<file path="config.mk">
export PLATFORM = asap7
export DESIGN_NAME = writeback_flat
export DESIGN_NICKNAME = d
export VERILOG_FILES = /design/src/rtl/writeback_pkg.sv /design/src/rtl/writeback_if.sv /design/src/rtl/writeback_regfile.sv /design/src/rtl/writeback.sv /design/src/flat_wrapper.sv
export SDC_FILE = /design/constraint.sdc
export NUM_CORES = 2
export LEC_CHECK = 0
export ABC_AREA = 1
export BUFFER_PORTS_ARGS = -buffer_cell BUFx2_ASAP7_75t_R
export CAP_MARGIN = 20
export CORE_AREA = 2.5 2.5 54.5 54.7
export CORNER = BC
export DETAILED_ROUTE_END_ITERATION = 8
export DIE_AREA = 0 0 57 57.2
export MAX_ROUTING_LAYER = M5
export PLACE_DENSITY = 0.63
export SETUP_SLACK_MARGIN = 50.0
export SKIP_LAST_GASP = 1
export SYNTH_ARGS = -nofsm -noshare
export SYNTH_HDL_FRONTEND = slang
export SYNTH_SLANG_ARGS = --single-unit
</file>
<file path="constraint.sdc">
# times in ps, capacitances in fF
create_clock -name clk -period 360 [get_ports clk]
set_input_delay 72 -clock clk [delete_from_list [all_inputs] [get_ports clk]]
set_output_delay 72 -clock clk [all_outputs]
set_load 10 [all_outputs]
</file>
<file path="src/rtl/writeback_pkg.sv">
// Shared Y86-64 definitions: instruction codes, one-hot status encodings,
// special register IDs and the writeback status FSM state type.
package y86_pkg;

   localparam logic [3:0] ICODE_HALT   = 4'h0;
   localparam logic [3:0] ICODE_NOP    = 4'h1;
   localparam logic [3:0] ICODE_CMOVXX = 4'h2;
   localparam logic [3:0] ICODE_IRMOVQ = 4'h3;
   localparam logic [3:0] ICODE_RMMOVQ = 4'h4;
   localparam logic [3:0] ICODE_MRMOVQ = 4'h5;
   localparam logic [3:0] ICODE_OPQ    = 4'h6;
   localparam logic [3:0] ICODE_JXX    = 4'h7;
   localparam logic [3:0] ICODE_CALL   = 4'h8;
   localparam logic [3:0] ICODE_RET    = 4'h9;
   localparam logic [3:0] ICODE_PUSHQ  = 4'hA;
   localparam logic [3:0] ICODE_POPQ   = 4'hB;

   localparam logic [3:0] STAT_AOK = 4'b0001;
   localparam logic [3:0] STAT_HLT = 4'b0010;
   localparam logic [3:0] STAT_INS = 4'b0100;
   localparam logic [3:0] STAT_ADR = 4'b1000;

   localparam logic [3:0] RNONE = 4'hF;
   localparam logic [3:0] RRSP  = 4'h4;

   typedef enum logic {
      ST_RUN  = 1'b0,
      ST_HALT = 1'b1
   } wb_state_t;

endpackage

</file>
<file path="src/rtl/writeback_if.sv">
// Memory-stage to writeback bus: everything the M stage hands to the W register.
interface writeback_if #(
   parameter int XLEN = 64
);
   logic [3:0]      m_stat;
   logic [3:0]      m_icode;
   logic [XLEN-1:0] m_valE;
   logic [XLEN-1:0] m_valM;
   logic [3:0]      m_dstE;
   logic [3:0]      m_dstM;

   modport master (output m_stat, m_icode, m_valE, m_valM, m_dstE, m_dstM);
   modport slave  (input  m_stat, m_icode, m_valE, m_valM, m_dstE, m_dstM);
endinterface

</file>
<file path="src/rtl/writeback_regfile.sv">
// Architectural register file: NREGS x XLEN, two combinational read ports
// (ID 0xF reads 0), two write ports where port M overrides port E on the
// same register, asynchronous clear. No write-through on reads.
module regfile
   import y86_pkg::*;
#(
   parameter int NREGS = 15,
   parameter int XLEN  = 64
) (
   input  logic            clk,
   input  logic            rst_n,
   input  logic            we,
   input  logic [3:0]      dstE,
   input  logic [XLEN-1:0] valE,
   input  logic [3:0]      dstM,
   input  logic [XLEN-1:0] valM,
   input  logic [3:0]      srcA,
   input  logic [3:0]      srcB,
   output logic [XLEN-1:0] rvalA,
   output logic [XLEN-1:0] rvalB
);

   logic [XLEN-1:0] r_regs [NREGS];
   logic [XLEN-1:0] w_rvalA;
   logic [XLEN-1:0] w_rvalB;

   // Register array update: clear on reset, otherwise port M takes precedence over port E.
   always_ff @(posedge clk or negedge rst_n) begin
      if (!rst_n) begin
         for (int i = 0; i < NREGS; i++) r_regs[i] <= '0;
      end else if (we) begin
         for (int i = 0; i < NREGS; i++) begin
            if (dstM != RNONE && dstM == 4'(i))      r_regs[i] <= valM;
            else if (dstE != RNONE && dstE == 4'(i)) r_regs[i] <= valE;
         end
      end
   end

   // Read ports: any ID outside the array (i.e. RNONE) reads as zero.
   always_comb begin
      w_rvalA = '0;
      w_rvalB = '0;
      if (int'(srcA) < NREGS) w_rvalA = r_regs[srcA];
      if (int'(srcB) < NREGS) w_rvalB = r_regs[srcB];
   end

   assign rvalA = w_rvalA;
   assign rvalB = w_rvalB;

endmodule

</file>
<file path="src/rtl/writeback.sv">
// Y86-64 writeback stage: M/W pipeline register, register file commit,
// status/halt FSM and retired-instruction counter.
module writeback
   import y86_pkg::*;
#(
   parameter int NREGS = 15,
   parameter int XLEN  = 64
) (
   input  logic            clk,
   input  logic            rst_n,
   writeback_if.slave      mem,
   input  logic            W_stall,
   input  logic [3:0]      d_srcA,
   input  logic [3:0]      d_srcB,
   output logic [XLEN-1:0] d_rvalA,
   output logic [XLEN-1:0] d_rvalB,
   output logic [3:0]      W_stat,
   output logic [3:0]      W_icode,
   output logic [3:0]      W_dstE,
   output logic [3:0]      W_dstM,
   output logic [XLEN-1:0] W_valE,
   output logic [XLEN-1:0] W_valM,
   output logic [3:0]      stat,
   output logic            halted,
   output logic [63:0]     retired
);

   logic [3:0]      r_W_stat;
   logic [3:0]      r_W_icode;
   logic [3:0]      r_W_dstE;
   logic [3:0]      r_W_dstM;
   logic [XLEN-1:0] r_W_valE;
   logic [XLEN-1:0] r_W_valM;
   wb_state_t       r_state;
   wb_state_t       w_state_nxt;
   logic [3:0]      r_stat;
   logic [3:0]      w_stat_nxt;
   logic [63:0]     r_retired;
   logic            w_run;
   logic            w_w_ok;
   logic            w_commit;
   logic            w_load;
   logic            w_retire;

   assign w_run    = (r_state == ST_RUN);
   assign w_w_ok   = (r_W_stat == STAT_AOK);
   assign w_commit = w_run && w_w_ok;
   // A faulting instruction in W blocks the load so it stays visible and
   // everything behind it remains frozen in M.
   assign w_load   = w_commit && !W_stall;
   assign w_retire = w_commit && !W_stall && (r_W_icode != ICODE_NOP);

   // M/W pipeline register: load from the memory stage unless stalled or frozen.
   always_ff @(posedge clk or negedge rst_n) begin
      if (!rst_n) begin
         r_W_stat  <= STAT_AOK;
         r_W_icode <= ICODE_NOP;
         r_W_dstE  <= RNONE;
         r_W_dstM  <= RNONE;
         r_W_valE  <= '0;
         r_W_valM  <= '0;
      end else if (w_load) begin
         r_W_stat  <= mem.m_stat;
         r_W_icode <= mem.m_icode;
         r_W_dstE  <= mem.m_dstE;
         r_W_dstM  <= mem.m_dstM;
         r_W_valE  <= mem.m_valE;
         r_W_valM  <= mem.m_valM;
      end
   end

   // Status FSM state and recorded status.
   always_ff @(posedge clk or negedge rst_n) begin
      if (!rst_n) begin
         r_state <= ST_RUN;
         r_stat  <= STAT_AOK;
      end else begin
         r_state <= w_state_nxt;
         r_stat  <= w_stat_nxt;
      end
   end

   // Next state: any non-AOK status (including non-one-hot) reaching W halts for good.
   always_comb begin
      w_state_nxt = r_state;
      w_stat_nxt  = r_stat;
      case (r_state)
         ST_RUN: begin
            if (!w_w_ok) begin
               w_state_nxt = ST_HALT;
               w_stat_nxt  = r_W_stat;
            end
         end
         ST_HALT: begin
            w_state_nxt = ST_HALT;
         end
         default: begin
            w_state_nxt = ST_HALT;
         end
      endcase
   end

   // Retired counter: counts real instructions leaving W on a non-stalled edge.
   always_ff @(posedge clk or negedge rst_n) begin
      if (!rst_n) r_retired <= '0;
      else if (w_retire) r_retired <= r_retired + 64'd1;
   end

   regfile #(
      .NREGS (NREGS),
      .XLEN  (XLEN)
   ) u_regfile (
      .clk   (clk),
      .rst_n (rst_n),
      .we    (w_commit),
      .dstE  (r_W_dstE),
      .valE  (r_W_valE),
      .dstM  (r_W_dstM),
      .valM  (r_W_valM),
      .srcA  (d_srcA),
      .srcB  (d_srcB),
      .rvalA (d_rvalA),
      .rvalB (d_rvalB)
   );

   assign W_stat  = r_W_stat;
   assign W_icode = r_W_icode;
   assign W_dstE  = r_W_dstE;
   assign W_dstM  = r_W_dstM;
   assign W_valE  = r_W_valE;
   assign W_valM  = r_W_valM;
   assign stat    = r_stat;
   assign halted  = !w_run;
   assign retired = r_retired;

endmodule

</file>
<file path="src/flat_wrapper.sv">
// flat-port wrapper written by rule: the top's interface ports become plain ports
module writeback_flat import y86_pkg::*;
#(
   parameter int NREGS = 15,
   parameter int XLEN  = 64
)
  (clk, rst_n, W_stall, d_srcA, d_srcB, d_rvalA, d_rvalB, W_stat, W_icode, W_dstE, W_dstM, W_valE, W_valM, stat, halted, retired, mem_m_stat, mem_m_icode, mem_m_valE, mem_m_valM, mem_m_dstE, mem_m_dstM);
  writeback_if #(.XLEN(XLEN)) mem_i ();
  input  logic clk;
  input  logic rst_n;
  input  logic W_stall;
  input  logic [3:0] d_srcA;
  input  logic [3:0] d_srcB;
  output logic [XLEN-1:0] d_rvalA;
  output logic [XLEN-1:0] d_rvalB;
  output logic [3:0] W_stat;
  output logic [3:0] W_icode;
  output logic [3:0] W_dstE;
  output logic [3:0] W_dstM;
  output logic [XLEN-1:0] W_valE;
  output logic [XLEN-1:0] W_valM;
  output logic [3:0] stat;
  output logic halted;
  output logic [63:0] retired;
  input wire logic [$bits(mem_i.m_stat)-1:0] mem_m_stat;
  input wire logic [$bits(mem_i.m_icode)-1:0] mem_m_icode;
  input wire logic [$bits(mem_i.m_valE)-1:0] mem_m_valE;
  input wire logic [$bits(mem_i.m_valM)-1:0] mem_m_valM;
  input wire logic [$bits(mem_i.m_dstE)-1:0] mem_m_dstE;
  input wire logic [$bits(mem_i.m_dstM)-1:0] mem_m_dstM;
  assign mem_i.m_stat = mem_m_stat;
  assign mem_i.m_icode = mem_m_icode;
  assign mem_i.m_valE = mem_m_valE;
  assign mem_i.m_valM = mem_m_valM;
  assign mem_i.m_dstE = mem_m_dstE;
  assign mem_i.m_dstM = mem_m_dstM;
  writeback #(.NREGS(NREGS), .XLEN(XLEN)) u_core (.clk(clk), .rst_n(rst_n), .mem(mem_i), .W_stall(W_stall), .d_srcA(d_srcA), .d_srcB(d_srcB), .d_rvalA(d_rvalA), .d_rvalB(d_rvalB), .W_stat(W_stat), .W_icode(W_icode), .W_dstE(W_dstE), .W_dstM(W_dstM), .W_valE(W_valE), .W_valM(W_valM), .stat(stat), .halted(halted), .retired(retired));
endmodule
</file>
==> metrics.md <==
| Metric | Value |
|---|---|
| Status | completed |
| WP data arrival | ~270 ps |
| Ys flop type | DFFASRHQNx1 |
| Power share of the clock group | 0.383 |
| Reg2reg start | u_core.W_stat[0]$_DFFE_PN1P_ |
| Commonest non-fill, non-tap cells in the layout | AO21x1, OA21x2, DFFASRHQNx1, TIEHIx1, NAND2x1 |
| Slowest-stage cell, CP | BUFx12f |
| Fillers | 14,460 |
| Core region area | around 2700 um2 |
| Initial core utilization | 0.459 |
| Achievable Freq | 2940 MHz |
| CP endpoint kind | output port |
| Reg2Reg Setup Slack | 24 ps |
| M4 WL | 7.13 mm |
| H-tree lvl count | 3 |
| Vias per cell | between 8 and 9 |
| Routed Wire Length | 44.3 mm |
| Vias | roughly 110k |
| First-pass DRT Iterations | 6 |
| Worst path bufs/invs | 4 |
| CP Max Fanout | 22 |
| Max-slew headroom | 0.232 |
| Port Buf Inserts | around 500 |
| Sequential cell area | about 440 um2 |
| Biggest area consumer among synthesized cells | DFFASRHQNx1 |
| M3 Usage GRT | 0.308 |
| HPWL after DPL | 28.5 mm |
| Die H | between 50 and 60 um |
| Synth cell types | 28 |
| Switching pwr | 4.77 mW |
| Global route hottest layer | M2 |
| Fin. max-slew vios | 0 |
| Area delta synth->final | 15.9% |
| Setup repair after global routing missed its margin | yes |
| Synth Register Bits | about 1,200 |
| Asr flop ratio synth | 1.00 |
| Critical-path cell list | BUFx12f -> BUFx12f -> BUFx12f -> NOR2x1 -> AO21x1 -> AO21x1 -> OA21x2 -> OAI21x1 -> NAND2x1 -> BUFx6f |
| Setup TNS | 0 ps |
| Root Buffer | BUFx16f |
| Pwr Total | roughly 13 mW |
| # IOs | 496 |
| Clock skew | around 12 ps |
| Area occupied by multi-input gates | between 600 and 700 um2 |
| Grt M4 use | 0.0553 |
| Crit path from | d_srcA[0] |
| Skew-Pair Late Insertion Delay | 87 ps |
| Longest Clk Path Bufs | 3 |
| Critical path launch point type | input pin |
| Area contributors post-synth | DFFASRHQNx1, AO21x1, OA21x2 |
| TritonCTS Buffers | slightly below 70 |
| Sequential area share after synthesis | 0.360 |
| Final Hold Vio Count | 0 |
| DRT antenna net count | 0 |
| Synth warn | 1 |
| Internal power | 7.94 mW |
| Die ar. | 3260 um2 |
| Drt wl/cell | about 3.5 um |
| Share of cells above drive strength 1 | 0.264 |
| Layout Nets | 12,057 |
| RePlAce Congestion | 0.673 |
| Total of max-cap violations | 0 |
| DR iter-0 viols | 2,724 |
| Commonest non-fill, non-tap cell in the layout | AO21x1 |
| Hold Crit Class | in2async |
| Vias in the first global route | 90,448 |
| CTS tree | done |
| # setup viols final | 0 |
| Worst path most repeated cell | BUFx12f |
| M2 usage | 0.343 |
| Die width | ~57 um |
| Flop pwr share | 0.279 |
| Post-route minimum period | 340 ps |
| # clock sinks | 1,173 |
| Pleak | 806 nW |
| Setup Crit Path Kind | in2out |
| Slew @ Worst Pin | 246 ps |
| WL M3 | 21.3 mm |
| Synthesized area per cell | 0.121 um2 |
| Global-route usage over all layers | 0.197 |
| Tcrit/Tclk final | 0.944 |
| ANT cells | 0 |
| Largest net degree at the start of global routing | 129 |
| Clock Pin Slew Worst Setup and Hold Paths | 14 ps |
| Worst vdd ir | 6190 uV |
| Comb pwr share | 0.338 |
| DRC Markers | 0 |
| WL M2 | 14.4 mm |
| Cell family with the largest share of critical-path delay | buffers and inverters |
| Worst EP required | 288 ps |
| First-pass GRT wire length | 60.6 mm |
| Share of the synthesized area in the top cell type | 0.360 |
| FP Rows | about 190 |
| Critical Path Max Stage Delay | between 20 and 30 ps |
| Sw Ratio | 0.375 |
| Post-synthesis cell area | 1240 um2 |
| Cell Pwr Density | around 8900 nW/um2 |
| GRT overflow | 0 |
| Synth Instances | 10,195 |
==> Yosys cell counts (all sizes together) (15+ instances only) <==
cell type and instances:
XOR2 56, NOR3 15, NAND2 1106, DFFASRHQN 1173, BUF 1069, OA21 1187
AND2 111, INV 495, AND3 762, AO21 2958, NOR2 905, OAI21 218
AOI21 116
==> power by group through the flow <==
stage / sequential [mW] / combinational [mW] / clock (mW)
floorplan: 3.56 / 3.12 / 0
global placement: 3.72 / 3.73 / 0
finish: 3.55 / 4.30 / 4.86
CTS: 3.55 / 4.15 / 4.86
detailed placement: 3.72 / 3.75 / 0
global route: 3.56 / 4.42 / 5.00
==> timing repair <==
item                       CTS  global route
cloned                      37            47
hold buffers               171             0
setup buffers              223            77
hold endpoints to repair   141             0
setup endpoints to repair  278           205
pin swaps                  162            99
gates resized for setup    617           176
==> cell type report <==
class,count,share of cell area
repair inverters,3,0.000204
repair buffers,1528,0.118
flip-flops and latches,1173,0.311
well taps,578,0.0118
tie cells,1173,0.0359
clock inverters,22,0.00233
inverters,495,0.0165
multi-input cells,7459,0.481
clock buffers,98,0.0240
==> layer usage <==
| layer | vias to the layer above | part of all wire |
|---|---|---|
| M4 | 1032 | 0.16 |
| M1 | 36594 | - |
| M6 | 0 | 0 |
| M3 | 10358 | 0.48 |
| M2 | 60633 | 0.32 |
| M5 | 0 | 0.035 |
| M7 | - | 0 |
==> cell families (layout without fill, tap and decap cells) <==
logic type,count (synthesis),after routing,synth area share
AO/OA/AOI/OAI,4480,4482,0.339
XOR/XNOR,56,56,0.00727
flip-flops,1173,1173,0.360
other,1,1173,0.0000354
buffers and inverters,1564,2146,0.0846
AND/OR/NAND/NOR,2921,2921,0.209
==> state kept, by name, indices dropped and copies added, names as in the netlist <==
signal	flops
u_core.W_valM	64
u_core.W_stat	4
u_core.r_state	1
u_core.W_dstM	4
u_core.retired	64
u_core.stat	4
u_core.u_regfile.r_regs	960
u_core.W_valE	64
u_core.W_dstE	4
u_core.W_icode	4
==> final timing paths <==
kind / depth (start not counted) / end
worst max register to register: 8 / u_core.u_regfile.r_regs[225]$_DFFE_PN0P_
worst min-delay path: 2 / u_core.u_regfile.r_regs[927]$_DFFE_PN0P_
max in group asynchronous: 3 / u_core.W_valM[10]$_DFFE_PN0P_
worst max-delay path: 10 / d_rvalA[29]
min in group clk: 4 / u_core.W_valE[26]$_DFFE_PN0P_
worst min register to register: 1 / u_core.retired[2]$_DFFE_PN0P_
==> metrics by stage <==
step           worst slack [ps]  area, um2  std cells  utilization  hold slack (ps)
6_report                   20.2       1430      12529        0.531             20.3
5_1_grt                    14.9       1430      12529        0.531             12.6
4_1_cts                    21.3       1410      12405        0.524            0.303
3_5_place_dp               13.0       1310      11854        0.488             43.3
3_3_place_gp               11.5       1310      11854        0.488             42.7
2_1_floorplan              50.3       1290      11367            -             41.1
No activity file was read; power rests on OpenSTA's default activity.
